[config.mk]
export PLATFORM = asap7
export DESIGN_NAME = fetch_stage
export DESIGN_NICKNAME = d
export VERILOG_FILES = /design/src/rtl/pipeline_pkg.sv /design/src/rtl/fetch_queue.sv /design/src/rtl/fetch_stage.sv
export SDC_FILE = /design/constraint.sdc
export NUM_CORES = 1
export LEC_CHECK = 0
export ABC_AREA = 1
export BUFFER_PORTS_ARGS = -buffer_cell BUFx2_ASAP7_75t_R
export CORE_MARGIN = 1.2
export CORE_UTILIZATION = 25
export CORNER = BC
export CTS_CLUSTER_SIZE = 16
export DETAILED_ROUTE_END_ITERATION = 10
export PLACE_DENSITY = 0.5
export SKIP_LAST_GASP = 1
export SLEW_MARGIN = 0
export SYNTH_ARGS = -nofsm -noshare
export SYNTH_HDL_FRONTEND = slang
export SYNTH_SLANG_ARGS = --single-unit
[constraint.sdc]
# times in ps, capacitances in fF
create_clock -name clk -period 620 [get_ports clk]
set_clock_uncertainty 10 [all_clocks]
set_input_delay 0 -clock clk [delete_from_list [all_inputs] [get_ports clk]]
set_output_delay 0 -clock clk [all_outputs]
set_load 10 [all_outputs]
[src/rtl/pipeline_pkg.sv]
// rtl/pipeline_pkg.sv - shared pipeline types and constants
package pipeline_pkg;
  typedef enum logic [1:0] {
    FETCH = 2'd0,
    WAIT  = 2'd1,
    DROP  = 2'd2
  } fetch_state_t;

  localparam logic [31:0] RESET_PC_DEFAULT = 32'h0000_0000;
  localparam logic [31:0] NOP_INSTN        = 32'h0000_0000;
endpackage

[src/rtl/fetch_queue.sv]
// rtl/fetch_queue.sv - synchronous FIFO of {pc, instn} between fetch and decode
module fetch_queue #(
  parameter int DEPTH = 2,
  parameter int W     = 64,
  localparam int AW   = $clog2(DEPTH)
) (
  input  logic          clk,
  input  logic          reset,
  input  logic          push,
  input  logic [W-1:0]  push_data,
  input  logic          pop,
  input  logic          flush,
  output logic [W-1:0]  head_data,
  output logic          full,
  output logic          empty,
  output logic [AW:0]   count
);
  localparam logic [AW:0] FULL_CNT = (AW + 1)'(DEPTH);

  logic [W-1:0]  mem [DEPTH];
  logic [AW:0]   wr_ptr;
  logic [AW:0]   rd_ptr;
  logic          do_push;
  logic          do_pop;

  // Pointers carry one extra wrap bit so full and empty are distinguishable.
  assign count     = wr_ptr - rd_ptr;
  assign empty     = (count == '0);
  assign full      = (count == FULL_CNT);
  assign head_data = mem[rd_ptr[AW-1:0]];
  assign do_pop    = pop && !empty;
  assign do_push   = push && (!full || do_pop);

  always_ff @(posedge clk or posedge reset) begin
    if (reset) begin
      wr_ptr <= '0;
      rd_ptr <= '0;
    end else if (flush) begin
      wr_ptr <= '0;
      rd_ptr <= '0;
    end else begin
      if (do_push) wr_ptr <= wr_ptr + 1'b1;
      if (do_pop)  rd_ptr <= rd_ptr + 1'b1;
    end
  end

  always_ff @(posedge clk) begin
    if (do_push && !flush) mem[wr_ptr[AW-1:0]] <= push_data;
  end
endmodule

[src/rtl/fetch_stage.sv]
// rtl/fetch_stage.sv - MIPS instruction-fetch stage: PC, imem handshake, fetch queue, redirect
// Optional perf counters enabled by FETCH_PERF_CNT_EN.
module fetch_stage
  import pipeline_pkg::*;
#(
  parameter int                ADDR_W      = 32,
  parameter logic [ADDR_W-1:0] RESET_PC    = ADDR_W'(RESET_PC_DEFAULT),
  parameter int                QUEUE_DEPTH = 2
) (
  input  logic              clk,
  input  logic              reset,
  output logic              imem_req,
  output logic [ADDR_W-1:0] imem_addr,
  input  logic              imem_ready,
  input  logic              imem_rvalid,
  input  logic [31:0]       imem_rdata,
  input  logic              redirect_valid,
  input  logic [ADDR_W-1:0] redirect_pc,
  input  logic              id_stall,
  output logic              if_id_valid,
  output logic [31:0]       if_id_instn,
  output logic [ADDR_W-1:0] if_id_pc,
  output logic [ADDR_W-1:0] if_id_pc_plus4
`ifdef FETCH_PERF_CNT_EN
  ,
  output logic [31:0]       perf_fetched,
  output logic [31:0]       perf_flushes
`endif
);
  localparam int CW = $clog2(QUEUE_DEPTH) + 1;
  localparam int QW = ADDR_W + 32;

  fetch_state_t      state, state_nxt;
  logic [ADDR_W-1:0] pc;
  logic [ADDR_W-1:0] req_pc;
  logic              run;
  logic              accept;
  logic              push;
  logic              pop;
  logic              q_full;
  logic              q_empty;
  logic [CW-1:0]     q_count;
  logic [QW-1:0]     q_head;

  // run holds requests off for the cycle in which reset is released.
  always_comb begin
    state_nxt = state;
    imem_req  = 1'b0;
    push      = 1'b0;
    case (state)
      FETCH: begin
        imem_req = run && (q_count < CW'(QUEUE_DEPTH)) && !redirect_valid;
        if (imem_req && imem_ready) state_nxt = WAIT;
      end
      WAIT: begin
        if (imem_rvalid) begin
          state_nxt = FETCH;
          push      = !redirect_valid;
        end else if (redirect_valid) begin
          state_nxt = DROP;
        end
      end
      DROP: begin
        if (imem_rvalid) state_nxt = FETCH;
      end
      default: state_nxt = FETCH;
    endcase
  end

  assign accept    = imem_req && imem_ready;
  assign pop       = !q_empty && !id_stall && !redirect_valid;
  assign imem_addr = pc;

  always_ff @(posedge clk or posedge reset) begin
    if (reset) begin
      state  <= FETCH;
      pc     <= RESET_PC;
      req_pc <= RESET_PC;
      run    <= 1'b0;
    end else begin
      state <= state_nxt;
      run   <= 1'b1;
      if (redirect_valid) begin
        pc <= {redirect_pc[ADDR_W-1:2], 2'b00};
      end else if (accept) begin
        pc     <= pc + ADDR_W'(4);
        req_pc <= pc;
      end
    end
  end

  fetch_queue #(
    .DEPTH (QUEUE_DEPTH),
    .W     (QW)
  ) u_queue (
    .clk       (clk),
    .reset     (reset),
    .push      (push && (!q_full || pop)),
    .push_data ({req_pc, imem_rdata}),
    .pop       (pop),
    .flush     (redirect_valid),
    .head_data (q_head),
    .full      (q_full),
    .empty     (q_empty),
    .count     (q_count)
  );

  assign if_id_valid    = !q_empty;
  assign if_id_instn    = q_empty ? NOP_INSTN : q_head[31:0];
  assign if_id_pc       = q_empty ? '0 : q_head[QW-1:32];
  assign if_id_pc_plus4 = if_id_pc + ADDR_W'(4);

`ifdef FETCH_PERF_CNT_EN
  always_ff @(posedge clk or posedge reset) begin
    if (reset) begin
      perf_fetched <= '0;
      perf_flushes <= '0;
    end else begin
      if (pop && perf_fetched != 32'hFFFF_FFFF) perf_fetched <= perf_fetched + 1'b1;
      if (redirect_valid && perf_flushes != 32'hFFFF_FFFF) perf_flushes <= perf_flushes + 1'b1;
    end
  end
`endif
endmodule

## Word level (Yosys, flattened, before mapping)

Memory sizes are Yosys's and may differ from the RTL's.
Index checks and enable logic that the tools add are counted.

- Output and inout port bits: 130
- Bits in registers: 71
- Logic and storage cells: 61
- Memories kept: 1
- RAM bits: 128

- Bitwise logic cells: 1
- Mux-type cells: 18
- Reduce and logical (&&, ||, !) cells: 23
- $lt $le $gt $ge: 1
- Add/sub/neg operators: 5
- Equal/unequal tests: 6

Memory list:

| name | words | bits a word | rd ports | clocked after Yosys merged registers in | write ports | RTL line | source |
|---|---|---|---|---|---|---|---|
| u_queue.mem | 2 | 64 | 1 | 0 | 1 | fetch_queue.sv:20 | `logic [W-1:0] mem [DEPTH];` |

Operator list:

| cell | count |
|---|---|
| $mux 32 | 4 |
| $add 32x3->32 const B | 2 |
| $mux 2 | 8 |
| $logic_and 1x1->1 | 10 |
| $pmux 2 s3 | 1 |
| $reduce_bool 2->1 | 3 |
| $mux 1 | 5 |
| $add 2x1->2 const B | 2 |
| $eq 2x2->1 const B | 2 |
| $logic_not 1->1 | 4 |
| $logic_not 2->1 | 2 |
| $ne 2x2->1 const B | 2 |
| $ne 3x3->1 const B | 1 |
| $reduce_and 3->1 | 1 |
| $eq 2x1->1 const B | 1 |
| $logic_or 1x1->1 | 2 |
| $lt 2x2->1 const B | 1 |
| $reduce_and 2->1 | 1 |
| $sub 2x2->2 | 1 |
| $not 1->1 | 1 |

## Depth between registers and ports, before layout

Gate-level depths: netlist of run 1.

- Depth in word-level cells: 11
- Depth in mapped cells: 13
- Gate-level depth less buffers: 12

## Cells and area by module

From an unflattened synthesis of run 1, not the netlist that was laid out.

- Cells, all modules: 1676
- Area total of the unflattened synthesis: 215.317 um^2

By module, submodules not included:

| module | area each (um^2) | seq. area each (um^2) | cells each | times used |
|---|---|---|---|---|
| fetch_queue | 120.737 | 38.841 | 879 | 1 |
| fetch_stage | 94.580 | 23.882 | 797 | 1 |

## Worst setup path after synthesis of run 1

Ideal clock, no wire load.

- Path type: register -> output
- From: register u_queue.rd_ptr[0]
- To: output port if_id_pc_plus4[27]
- Data arrival time: 248.7 ps
- Cell stages (with the launch flop): 12
- Slack: 361.3 ps
- Cell sequence: DFFASRHQNx1 -> BUFx6f -> XOR2x2 -> NOR2x2 -> NOR2x2 -> INVx2 -> NOR2x2 -> INVx3 -> NOR2x2 -> NAND2x1 -> OAI21x1 -> NAND2x1

- Longest elaborated chain between the ends: 4
- Elaborated cells between the ends (all ways): 5

RTL lines:

| what | RTL line | source |
|---|---|---|
| start: declaration | fetch_queue.sv:22 | `logic [AW:0] rd_ptr;` |
| start signal: assignment | fetch_queue.sv:43 | `if (do_pop) rd_ptr <= rd_ptr + 1'b1;` |
| $sub 2x2->2 | fetch_queue.sv:27 | `assign count = wr_ptr - rd_ptr;` |
| $logic_not 2->1 | fetch_queue.sv:28 | `assign empty = (count == '0);` |
| $mux 32 (*) | fetch_stage.sv:110 | `assign if_id_pc = q_empty ? '0 : q_head[QW-1:32];` |
| via if_id_pc[7] | fetch_stage.sv:22 | `output logic [ADDR_W-1:0] if_id_pc,` |
| $add 32x3->32 (*) | fetch_stage.sv:111 | `assign if_id_pc_plus4 = if_id_pc + ADDR_W'(4);` |
| end: declaration | fetch_stage.sv:23 | `output logic [ADDR_W-1:0] if_id_pc_plus4` |

Mark *: on every way through the listed nets, which the timed path passes. The rest lies on a longest branch.

## Worst setup path after layout of run 1

- From: register u_queue.wr_ptr[0]
- To: output port if_id_pc_plus4[19]

- Longest elaborated chain between the ends: 4

RTL lines:

| what | RTL line | source |
|---|---|---|
| start: declaration | fetch_queue.sv:21 | `logic [AW:0] wr_ptr;` |
| start signal: assignment | fetch_queue.sv:42 | `if (do_push) wr_ptr <= wr_ptr + 1'b1;` |
| $sub 2x2->2 | fetch_queue.sv:27 |  |
| $logic_not 2->1 | fetch_queue.sv:28 |  |
| $mux 32 | fetch_stage.sv:110 |  |
| $add 32x3->32 | fetch_stage.sv:111 |  |

No other way between the ends.

==> summary.md, run 1 <==
| Metric | Value |
|---|---|
| Pins over their slew limit | 0 |
| Mean instance size in the synthesized netlist | roughly 0.12 um2 |
| Placement Rows | 97 |
| Total power draw | a little under 2000 uW |
| Cell count after synthesis | 1426 |
| Length of routed M3 wiring | 2.04 mm |
| Startpoint type of the worst setup path | register |
| Number of antenna diodes | 0 |
| Data required time at the worst endpoint | 610 ps |
| Worst Setup End Kind | primary output |
| Residual DRC | 0 |
| Power density over cell area | 8510 mW/mm2 |
| Uppermost layer routed | M5 |
| Final worst path period share | 71.8% |
| Final hold slack | 3.28 ps |
| Post-DP HPWL | between 3 and 4 mm |
| # fillers | about 3300 |
| Peak supply drop | 2.67 mV |
| Synth Warn # | 1 |
| Final Hold Vio Count | 0 |
| Wire length of the first global-routing pass | 6.92 mm |
| TritonCTS clock tree | done |
| Clock latency on the worst-skew pair | between 60 and 70 ps |
| Fraction of final layout cells sized beyond drive strength 1 | about two fifths |
| Number of top-level pins | 200 |
| Cell chosen for the clock root | BUFx8_ASAP7_75t_R |
| Slew @ Worst Pin | about 230 ps |
| Commonest cells after routing, fill and taps aside | 593 x BUFx2_ASAP7_75t_R, 337 x NOR2x1_ASAP7_75t_R, 167 x NAND2x1_ASAP7_75t_R |
| Aggregate global routing overflow | 0 |
| Storage element area | about 62 um2 |
| Core region area | 693 um2 |
| Netlist cell types | 37 |
| Unrepaired setup endpoints after global routing | no |
| M2 Routed Length | about 2.0 mm |
| Hold/Removal Path Class | in -> reg |
| Leakage power | around 0.13 uW |
| Max H-tree Level | 4 |
| Count of max-cap constraint violations | 0 |
| Die height | slightly below 30 um |
| Worst EP arrival | about 440 ps |
| Count of clock tree sinks | approximately 190 |
| Avg Vias per Cell | between 5 and 6 |
| Routed length on M4 | around 320 um |
| Total routing usage reported by global routing | ~6.6% |
| Largest net degree at the start of global routing | 96 |
| Die Wd | between 20 and 30 um |
| Total setup violations reported at the end of the flow | 0 |
| Count of input and output buffers | roughly 190 |
| Total number of vias | approximately 14000 |
| Area Growth Syn to Fin | 31.6% |
| Starting density of the core | roughly a quarter |
| Initial DRC count | 175 |
| Design Area, Final | roughly 230 um2 |
| Syn Std Cell Area | ~180 um2 |
| Clock transition time at the flip-flop clock pins of the worst setup and hold paths | around 13 ps |
| Pre-CTS setup slack | 225 ps |
| Routed wire length | roughly 4.5 mm |
| Outcome | finished, final reports clean |
| WL/cell | approximately 1.9 um |
| Crit-path max FO | 43 |
| Max-slew headroom at the worst pin | 28.2% |
| Setup Crit Path Kind | reg -> out |
| Post-route minimum period | between 400 and 500 ps |
| Clock buffers created by TritonCTS | 17 |
| Resized cells post-CTS | 0 |
| Hold-fix buffers, CTS | around 380 |
| Area of the multi-input gates | between 100 and 150 um2 |
| Setup total negative slack | 0 ps |
| Synthesized flop and latch total | 191 |
| Post-layout net count | around 2100 |
| Most common cell after layout, fill and taps aside | BUFx2_ASAP7_75t_R |
| Number of nets with antenna violations after detailed routing | 0 |
| Share of async-settable or async-resettable flops after synthesis | about a third |
| Placer congestion estimate | around 0.54 |
| Share of the yosys chip area belonging to registers | between 30% and 40% |
| Number of global-route vias before repair | roughly 13000 |
| Die area | 837 um2 |
| Highest achievable clock rate | 2.25 GHz |
| Primary FF master, synth | DFFHQNx1_ASAP7_75t_R |
| Post-CTS setup buffer count | 0 |
| Length of the first detailed-routing pass in iterations | 4 |
| Placed standard-cell area | 195 um2 |
| Final critical-path setup slack | about 170 ps |
| Clock buffer depth | 2 |
[stage by stage]
step / std cells / util [%]
finish: 2301 / 33.4
global route: 2301 / 33.4
CTS: 2281 / 33.2
detailed placement: 1868 / 28.1
global placement: 1868 / 28.1
floorplan: 1498 / -
[sequential cells by signal, indices dropped and copies added (netlist names)]
register	count
u_queue.rd_ptr	2
run	1
imem_addr	30
u_queue.wr_ptr	2
state	2
u_queue.mem	124
req_pc	30
[where the power goes]
| group | switching, uW | total, uW | internal (uW) |
|---|---|---|---|
| clock network | 227 | 497 | 270 |
| logic | 436 | 753 | 316 |
| registers | 97.7 | 721 | 623 |
| total | 761 | 1970 | 1210 |
[per-layer routing]
layer | vias to the layer above | GRT usage (%)
M1 | 5609 | -
M2 | 7349 | 16.1
M3 | 539 | 12.5
M4 | 122 | 2.08
M5 | 0 | 1.42
M6 | 0 | 0
M7 | - | 0
[cells in the mapped netlist (3+ instances only)]
| library cell | n | area share, % |
|---|---|---|
| NOR2x1_ASAP7_75t_R | 338 | 17 |
| NAND2x1_ASAP7_75t_R | 167 | 8.3 |
| AND4x1_ASAP7_75t_R | 6 | 0.35 |
| NAND3x1_ASAP7_75t_R | 51 | 4.6 |
| BUFx3_ASAP7_75t_R | 9 | 0.45 |
| INVx2_ASAP7_75t_R | 5 | 0.17 |
| XOR2x1_ASAP7_75t_R | 3 | 0.30 |
| DFFHQNx1_ASAP7_75t_R | 124 | 21 |
| XOR2x2_ASAP7_75t_R | 27 | 2.5 |
| XNOR2x2_ASAP7_75t_R | 3 | 0.27 |
| OR2x2_ASAP7_75t_R | 9 | 0.45 |
| AND2x2_ASAP7_75t_R | 34 | 1.7 |
| BUFx12f_ASAP7_75t_R | 5 | 0.75 |
| AND3x1_ASAP7_75t_R | 21 | 1.0 |
| NOR2x2_ASAP7_75t_R | 15 | 1.2 |
| INVx1_ASAP7_75t_R | 149 | 3.7 |
| OAI21x1_ASAP7_75t_R | 53 | 3.5 |
| AO21x1_ASAP7_75t_R | 165 | 8.2 |
| NOR3x1_ASAP7_75t_R | 6 | 0.55 |
| OR4x1_ASAP7_75t_R | 3 | 0.17 |
| NAND2x2_ASAP7_75t_R | 20 | 1.7 |
| BUFx4f_ASAP7_75t_R | 3 | 0.20 |
| AOI21x1_ASAP7_75t_R | 32 | 2.1 |
| BUFx6f_ASAP7_75t_R | 3 | 0.25 |
| DFFASRHQNx1_ASAP7_75t_R | 67 | 14 |
| OA21x2_ASAP7_75t_R | 40 | 2.3 |
| BUFx2_ASAP7_75t_R | 56 | 2.3 |
[cell type report]
type | count | share of cell area, %
Inverter | 155 | 2.99
Tap cell | 243 | 3.06
Multi-Input combinational cell | 1002 | 43.4
Clock inverter | 14 | 1.03
Timing Repair Buffer | 604 | 19.2
Tie cell | 74 | 1.40
Sequential cell | 191 | 26.6
Clock buffer | 18 | 2.32
[worst paths after layout]
path / from / to / slack (ps) / cells after the start
worst max-delay path: u_queue.wr_ptr[0] / if_id_pc_plus4[19] / 175 / 10
worst min register to register: req_pc[10] / u_queue.mem[1][42] / 38 / 2
worst max register to register: u_queue.rd_ptr[0] / u_queue.mem[1][13] / 220 / 8
min in group asynchronous: reset / req_pc[18] / 7 / 5
max in group asynchronous: reset / req_pc[20] / 516 / 6
worst min-delay path: redirect_pc[10] / imem_addr[10] / 3 / 8
[critical path, stage by stage, from the launching register on]
cell                     delay [ps]
DFFASRHQNx1_ASAP7_75t_R          63
XNOR2x1_ASAP7_75t_R              27
NAND2x2_ASAP7_75t_R              53
BUFx6f_ASAP7_75t_R               45
NAND2x1_ASAP7_75t_R              37
NOR2x1_ASAP7_75t_R               19
NAND2x1_ASAP7_75t_R              17
NOR2x1_ASAP7_75t_R               16
NAND2x1_ASAP7_75t_R              16
XOR2x1_ASAP7_75t_R               17
BUFx2_ASAP7_75t_R                28
[kinds of logic after synthesis]
logic type	after synthesis	share of synthesized area, %
XOR/XNOR	34	3.13
flip-flops	191	35.0
other	2	0.0497
AO/OA/AOI/OAI	294	16.5
AND/OR/NAND/NOR	674	37.5
buffers and inverters	231	7.87
(Power assumes the default switching activity.)
==> run 2, diff against run 1 <==
Settings changed: PLACE_DENSITY 0.5 to 0.52.
Clock period 620 ps to 380 ps, I/O delays scaled along.
==> run 2 against run 1 <==
Compared with the run above:
- critical endpoint is now if_id_pc_plus4[29]
- via count grew 0.98%
- wire length shrank 0.65%
- clock power grew 78%
- sequential share of layout area shrank 0.18 points
- largest power group unchanged
- non-clock buffer count grew 4
- clock-buffer cell count grew 6
- register-to-register slack lost 160 ps
==> summary.md, run 2 (synthesis results as in run 1) <==
| Metric | Value |
|---|---|
| Final worst path period share | between 90% and 100% |
| Worst reg2reg startpoint | u_queue.rd_ptr[0] |
| Die Wd | 28.9 um |
| Number of top-level pins | 200 |
| Setup Crit Path Kind | reg -> out |
| Core region area | approximately 690 um2 |
| Most common cell after layout, fill and taps aside | BUFx2_ASAP7_75t_R |
| Final Hold Vio Count | 0 |
| Worst Setup End Kind | primary output |
| Data required time at the worst endpoint | 370 ps |
| Initial DRC count | approximately 280 |
| Crit-path max cell delay | between 40 and 50 ps |
| Sum of buffers and inverters on the critical path | 3 |
| Count of max-cap constraint violations | 0 |
| Fraction of final layout cells sized beyond drive strength 1 | roughly 40% |
| Layer with the highest usage after global routing | M2 |
| Count of clock tree sinks | 191 |
| Residual DRC | 0 |
| Storage element area | around 62 um2 |
| Highest achievable clock rate | approximately 2.7 GHz |
| Aggregate global routing overflow | 0 |
| Post-layout net count | 2119 |
| Cell chosen for the clock root | BUFx8_ASAP7_75t_R |
| Die area | between 800 and 900 um2 |
| Placement Rows | 97 |
| Peak supply drop | roughly 6.1 mV |
| Total routing usage reported by global routing | roughly 6.4% |
| Routed wire length | approximately 4.4 mm |
| GR Layer Usage M3 | roughly 12% |
| Area Growth Syn to Fin | 32.5% |
| Starting density of the core | about a quarter |
| Max-slew headroom at the worst pin | 24.8% |
| Pins over their slew limit | 0 |
| Avg Vias per Cell | between 5 and 6 |
| Wire length of the first global-routing pass | 6.84 mm |
| Register-to-Register Setup Slack | 63 ps |
| Crit-path max FO | 54 |
| Leakage power | roughly 0.14 uW |
| Die height | 28.9 um |
| Total number of vias | 13752 |
| GR Util M4 | 1.61% |
| Count of input and output buffers | around 190 |
| Hold/Removal Path Class | in -> async |
| Worst EP arrival | about 350 ps |
| Total setup violations reported at the end of the flow | 0 |
| Largest net degree at the start of global routing | between 60 and 70 |
| Placer congestion estimate | 0.549 |
| Setup total negative slack | 0 ps |
| R2R Path End | imem_addr[14] |
| WL/cell | 1.93 um |
| Total power draw | around 3300 uW |
| Cell family with the largest share of critical-path delay | simple AND/OR/NAND/NOR gates |
| Commonest cells after routing, fill and taps aside | 589 x BUFx2_ASAP7_75t_R, 337 x NOR2x1_ASAP7_75t_R, 166 x NAND2x1_ASAP7_75t_R |
| Max FFs per register | approximately 120 |
| Area of the multi-input gates | slightly above 100 um2 |
| Max H-tree Level | 4 |
| Number of antenna diodes | 0 |
| Slew @ Worst Pin | around 240 ps |
| FF-to-FF path depth | 12 |
| Number of global-route vias before repair | 13153 |
| Unrepaired setup endpoints after global routing | no |
| Post-DP HPWL | between 3 and 4 mm |
| Startpoint type of the worst setup path | register |
| Slowest stage cell on the critical path | DFFASRHQNx1_ASAP7_75t_R |
| Clock latency on the worst-skew pair | roughly 60 ps |
| Beginning of the critical path | u_queue.rd_ptr[0] |
| Clock buffers created by TritonCTS | 17 |
| Number of nets with antenna violations after detailed routing | 0 |
| Length of the first detailed-routing pass in iterations | 4 |
| M2 layer usage reported by global route | ~16% |
| Outcome | finished, final reports clean |
| Cell repeated most along the worst path | NAND2x1_ASAP7_75t_R |
| Power density over cell area | between 10000 and 15000 mW/mm2 |
| CP cell instances | BUFx3 -> BUFx24 -> NAND2x1 -> OAI21x1 -> NAND2x2 -> NOR2x2 -> NAND2x2 -> NOR2x1 -> NAND2x1 -> OAI21x1 -> NAND2x1 -> BUFx2 |
| Post-route minimum period | approximately 360 ps |
| Clock buffer depth | 2 |
| TritonCTS clock tree | done |
| # fillers | 3345 |
| Clock transition time at the flip-flop clock pins of the worst setup and hold paths | about 13 ps |
## run 2: final cells by class
cell class / instances / share of cell area [%]
clock inverters: 7 / 0.482
flip-flops and latches: 191 / 26.4
clock buffers: 24 / 3.03
inverters: 155 / 2.96
multi-input cells: 1002 / 43.1
repair buffers: 608 / 19.5
tie cells: 74 / 1.39
well taps: 243 / 3.04
## run 2: worst max-delay path by stage
stage	end	cells after the start
2_1_floorplan	if_id_pc_plus4[27]	11
3_3_place_gp	if_id_pc_plus4[20]	11
3_5_place_dp	if_id_pc_plus4[20]	11
4_1_cts	if_id_pc_plus4[19]	10
5_1_grt	if_id_pc_plus4[20]	12
6_report	if_id_pc_plus4[29]	12
## run 2: what timing repair did
action                                  in CTS  in global routing
endpoints found under the setup margin       1                  8
hold endpoints to repair                   197                  8
gates resized for setup                      0                  1
setup buffers                                3                  1
hold buffers                               383                 12
## run 2: through the flow
step / setup WS (ps) / util [%] / cell area, um2 / hold slack (ps) / cells
6_report: 16.3 / 33.6 / 233 / 1.04 / 2304
5_1_grt: 9.51 / 33.6 / 233 / 0.443 / 2304
4_1_cts: 12.9 / 33.5 / 232 / -16.4 / 2291
3_5_place_dp: 63.6 / 28.2 / 196 / 4.86 / 1874
3_3_place_gp: 66.2 / 28.2 / 196 / 4.42 / 1874
2_1_floorplan: 121 / - / 179 / -8.66 / 1498
## run 2: worst min-delay path: stages
cell and delay, ps:
BUFx2_ASAP7_75t_R 10, BUFx2_ASAP7_75t_R 12, BUFx2_ASAP7_75t_R 13, INVx2_ASAP7_75t_R 70
## run 2: layer usage
layer  up-vias  wire length (um)
M1        5616                 -
M4         119               298
M3         550              2030
M5           0               141
M2        7467              1980
M7           -                 0
M6           0                 0
## run 2: power by group
| part | switching, uW | internal, uW | leakage [uW] | total [uW] |
|---|---|---|---|---|
| Clock | 335 | 549 | 0.00771 | 884 |
| Sequential | 159 | 1020 | 0.0250 | 1180 |
| Combinational | 712 | 514 | 0.104 | 1230 |
==> run 3, diff against run 2 <==
Settings changed: ABC_AREA 1 to 0.
==> run 3 against run 2 <==
Compared with the run above:
- worst hold slack worse by 5.8 ps
- sequential cell count unchanged
- the run now ends with negative hold slack unresolved
- sequential power about the same
==> summary.md, run 3 <==
| Metric | Value |
|---|---|
| Routed wire length | slightly above 4 mm |
| Clock buffers created by TritonCTS | 17 |
| Worst EP arrival | 362 ps |
| Hold/Removal Path Class | in -> async |
| Share of async-settable or async-resettable flops after synthesis | 35.1% |
| Share of total power in the clock network | ~30% |
| Unrepaired setup endpoints after global routing | yes |
| Slew @ Worst Pin | approximately 250 ps |
| Number of top-level pins | 200 |
| Max H-tree Level | 4 |
| Clock transition time at the flip-flop clock pins of the worst setup and hold paths | around 12 ps |
| Primary FF master, synth | DFFHQNx1_ASAP7_75t_R |
| Share of the yosys chip area belonging to registers | 42.2% |
| Aggregate global routing overflow | 0 |
| Top post-synthesis cells by count | 124 x DFFHQNx1_ASAP7_75t_R, 109 x AO21x1_ASAP7_75t_R, 94 x AND2x2_ASAP7_75t_R, 87 x INVx1_ASAP7_75t_R, 83 x BUFx2_ASAP7_75t_R |
| Crit-path max FO | 32 |
| Largest area contributor in the synthesized netlist | DFFHQNx1_ASAP7_75t_R |
| Number of global-route vias before repair | about 11000 |
| Setup Crit Path Kind | reg -> out |
| Storage element area | ~62 um2 |
| Failing checks | negative hold slack |
| Pre-CTS setup slack | about 53 ps |
| Area Growth Syn to Fin | 38.5% |
| Clock latency on the worst-skew pair | around 64 ps |
| Max-slew headroom at the worst pin | roughly 23% |
| Net load switching power | roughly 980 uW |
| Final critical-path setup slack | 8.08 ps |
| Peak supply drop | approximately 5.0 mV |
| # fillers | 2650 |
| Total routing usage reported by global routing | a little under 7% |
| Mean instance size in the synthesized netlist | about 0.13 um2 |
| Die area | between 700 and 800 um2 |
| Post-layout net count | approximately 1800 |
| Commonest cells after routing, fill and taps aside | 585 x BUFx2_ASAP7_75t_R, 124 x DFFHQNx1_ASAP7_75t_R, 109 x AO21x1_ASAP7_75t_R |
| Post-DP HPWL | about 2.8 mm |
| Count of input and output buffers | roughly 190 |
| Routed length on M4 | between 300 and 400 um |
| Die Wd | around 27 um |
| Area share of the largest cell type after synthesis | between 20 and 25% |
| Count of clock tree sinks | 191 |
| Logic pwr share | slightly above 30% |
| Number of nets with antenna violations after detailed routing | 0 |
| Residual DRC | 0 |
| Core region area | between 500 and 600 um2 |
| Startpoint type of the worst setup path | register |
| WL/cell | 2.18 um |
| Cell chosen for the clock root | BUFx8_ASAP7_75t_R |
| Final worst path period share | 97.9% |
| Beginning of the critical path | u_queue.rd_ptr[0] |
| Netlist cell types | between 40 and 50 |
| TritonCTS clock tree | done |
| Most frequent cell after synthesis | DFFHQNx1_ASAP7_75t_R |
| Pins over their slew limit | 0 |
| Power density over cell area | about 15000 mW/mm2 |
| Outcome | finished with violations |
| Worst Setup End Kind | primary output |
| Most common cell after layout, fill and taps aside | BUFx2_ASAP7_75t_R |
| Total setup violations reported at the end of the flow | 0 |
| Cell count after synthesis | around 1100 |
| Final Hold Vio Count | 3 |
| Number of antenna diodes | 0 |
| Fraction of power spent switching nets | between 30 and 40% |
| Post-Layout Cell Count | ~1900 |
| Count of max-cap constraint violations | 0 |
| Initial DRC count | about 270 |
| Length of the first detailed-routing pass in iterations | 4 |
| Data required time at the worst endpoint | approximately 370 ps |
| Syn Std Cell Area | roughly 150 um2 |
| Area contributors post-synth | DFFHQNx1_ASAP7_75t_R 25%, DFFASRHQNx1_ASAP7_75t_R 17%, AO21x1_ASAP7_75t_R 6.5% |
| Die height | 26.6 um |
| Starting density of the core | between 20% and 30% |
| Placement Rows | 88 |
| Synthesized flop and latch total | between 150 and 200 |
| Post-route minimum period | 372 ps |
| Wire length of the first global-routing pass | around 6.1 mm |
| Cell Count Post-Placement | 1467 |
| Total number of vias | 12380 |
| Length of routed M3 wiring | 1.86 mm |
| Total power draw | about 3000 uW |
| Sequential fraction of design power | 39.1% |
| M2 Routed Length | around 1.8 mm |
| Max FFs per register | ~120 |
| Avg Vias per Cell | approximately 6.5 |
| Leakage power | 0.127 uW |
| Worst reg2reg startpoint | u_queue.wr_ptr[0] |
| Design internal power | between 1500 and 2000 uW |
| Area of the multi-input gates | around 74 um2 |
| Final hold slack | -4.75 ps |
| Placer congestion estimate | between 0.5 and 0.6 |
| Clock buffer depth | 2 |
| Largest net degree at the start of global routing | 68 |
| Highest achievable clock rate | between 2 and 3 GHz |
| Fraction of final layout cells sized beyond drive strength 1 | between 50% and 60% |
| Synth Warn # | 1 |
-- run 3: area by class of cell --
| class | instances | share of cell area [%] |
|---|---|---|
| Tie cell | 74 | 1.60 |
| Sequential cell | 191 | 30.4 |
| Tap cell | 176 | 2.54 |
| Multi-Input combinational cell | 728 | 36.8 |
| Inverter | 88 | 1.95 |
| Clock buffer | 21 | 3.29 |
| Clock inverter | 11 | 1.02 |
| Timing Repair Buffer | 609 | 22.4 |
-- run 3: kinds of logic (layout without fill, tap and decap cells) --
| group | Yosys count | in the layout | synth area share [%] |
|---|---|---|---|
| AND/OR/NAND/NOR | 387 | 387 | 24.1 |
| AO/OA/AOI/OAI | 299 | 299 | 22.0 |
| buffers and inverters | 174 | 729 | 7.01 |
| XOR/XNOR | 42 | 42 | 4.63 |
| other | 2 | 74 | 0.0599 |
| flip-flops | 191 | 191 | 42.2 |
-- run 3: final timing paths --
kind / endpoint / slack (ps) / cells after the start
worst max-delay path: if_id_pc_plus4[30] / 8 / 9
worst min-delay path: imem_addr[27] / -5 / 4
worst max register to register: imem_addr[21] / 42 / 11
worst min register to register: u_queue.mem[1][52] / 25 / 1
max in group asynchronous: state[1] / 300 / 4
min in group clk: u_queue.mem[0][20] / 0.8 / 7
-- run 3: critical path: stages (launching register included) --
cell and delay [ps]:
DFFASRHQNx1_ASAP7_75t_R 52, BUFx3_ASAP7_75t_R 20, INVx2_ASAP7_75t_R 13, BUFx10_ASAP7_75t_R 26
OA211x2_ASAP7_75t_R 24, OA211x2_ASAP7_75t_R 27, AND5x2_ASAP7_75t_R 40, AND5x1_ASAP7_75t_R 36
XOR2x2_ASAP7_75t_R 27, BUFx2_ASAP7_75t_R 25
-- run 3: through the flow --
stage	setup TNS (ps)	utilization (%)	instance area, um2
2_1_floorplan	0	-	149
3_3_place_gp	0	28.7	164
3_5_place_dp	0	28.7	164
4_1_cts	0	34.1	195
5_1_grt	-6.17	35.3	202
6_report	0	35.3	202
-- run 3: metal layers --
layer	share of wire, %	vias up	global-route usage, %
M1	-	4849	-
M2	43	6786	17.4
M3	45	652	12.6
M4	9.4	89	2.08
M5	2.4	4	1.91
M6	0	0	0
M7	0	-	0
-- run 3: power groups by stage --
| stage | Combinational [uW] | Clock [uW] | Sequential, uW |
|---|---|---|---|
| global route | 941 | 933 | 1170 |
| global placement | 767 | 0 | 1180 |
| floorplan | 661 | 0 | 1150 |
| CTS | 871 | 908 | 1160 |
| finish | 901 | 898 | 1160 |
| detailed placement | 772 | 0 | 1180 |
-- run 3: what timing repair did --
item / CTS / global route
gates resized for setup: 4 / 10
pin swaps: 0 / 1
hold buffers: 301 / 93
hold endpoints to repair: 178 / 97
setup buffers: 2 / 3
setup endpoints to repair: 8 / 12
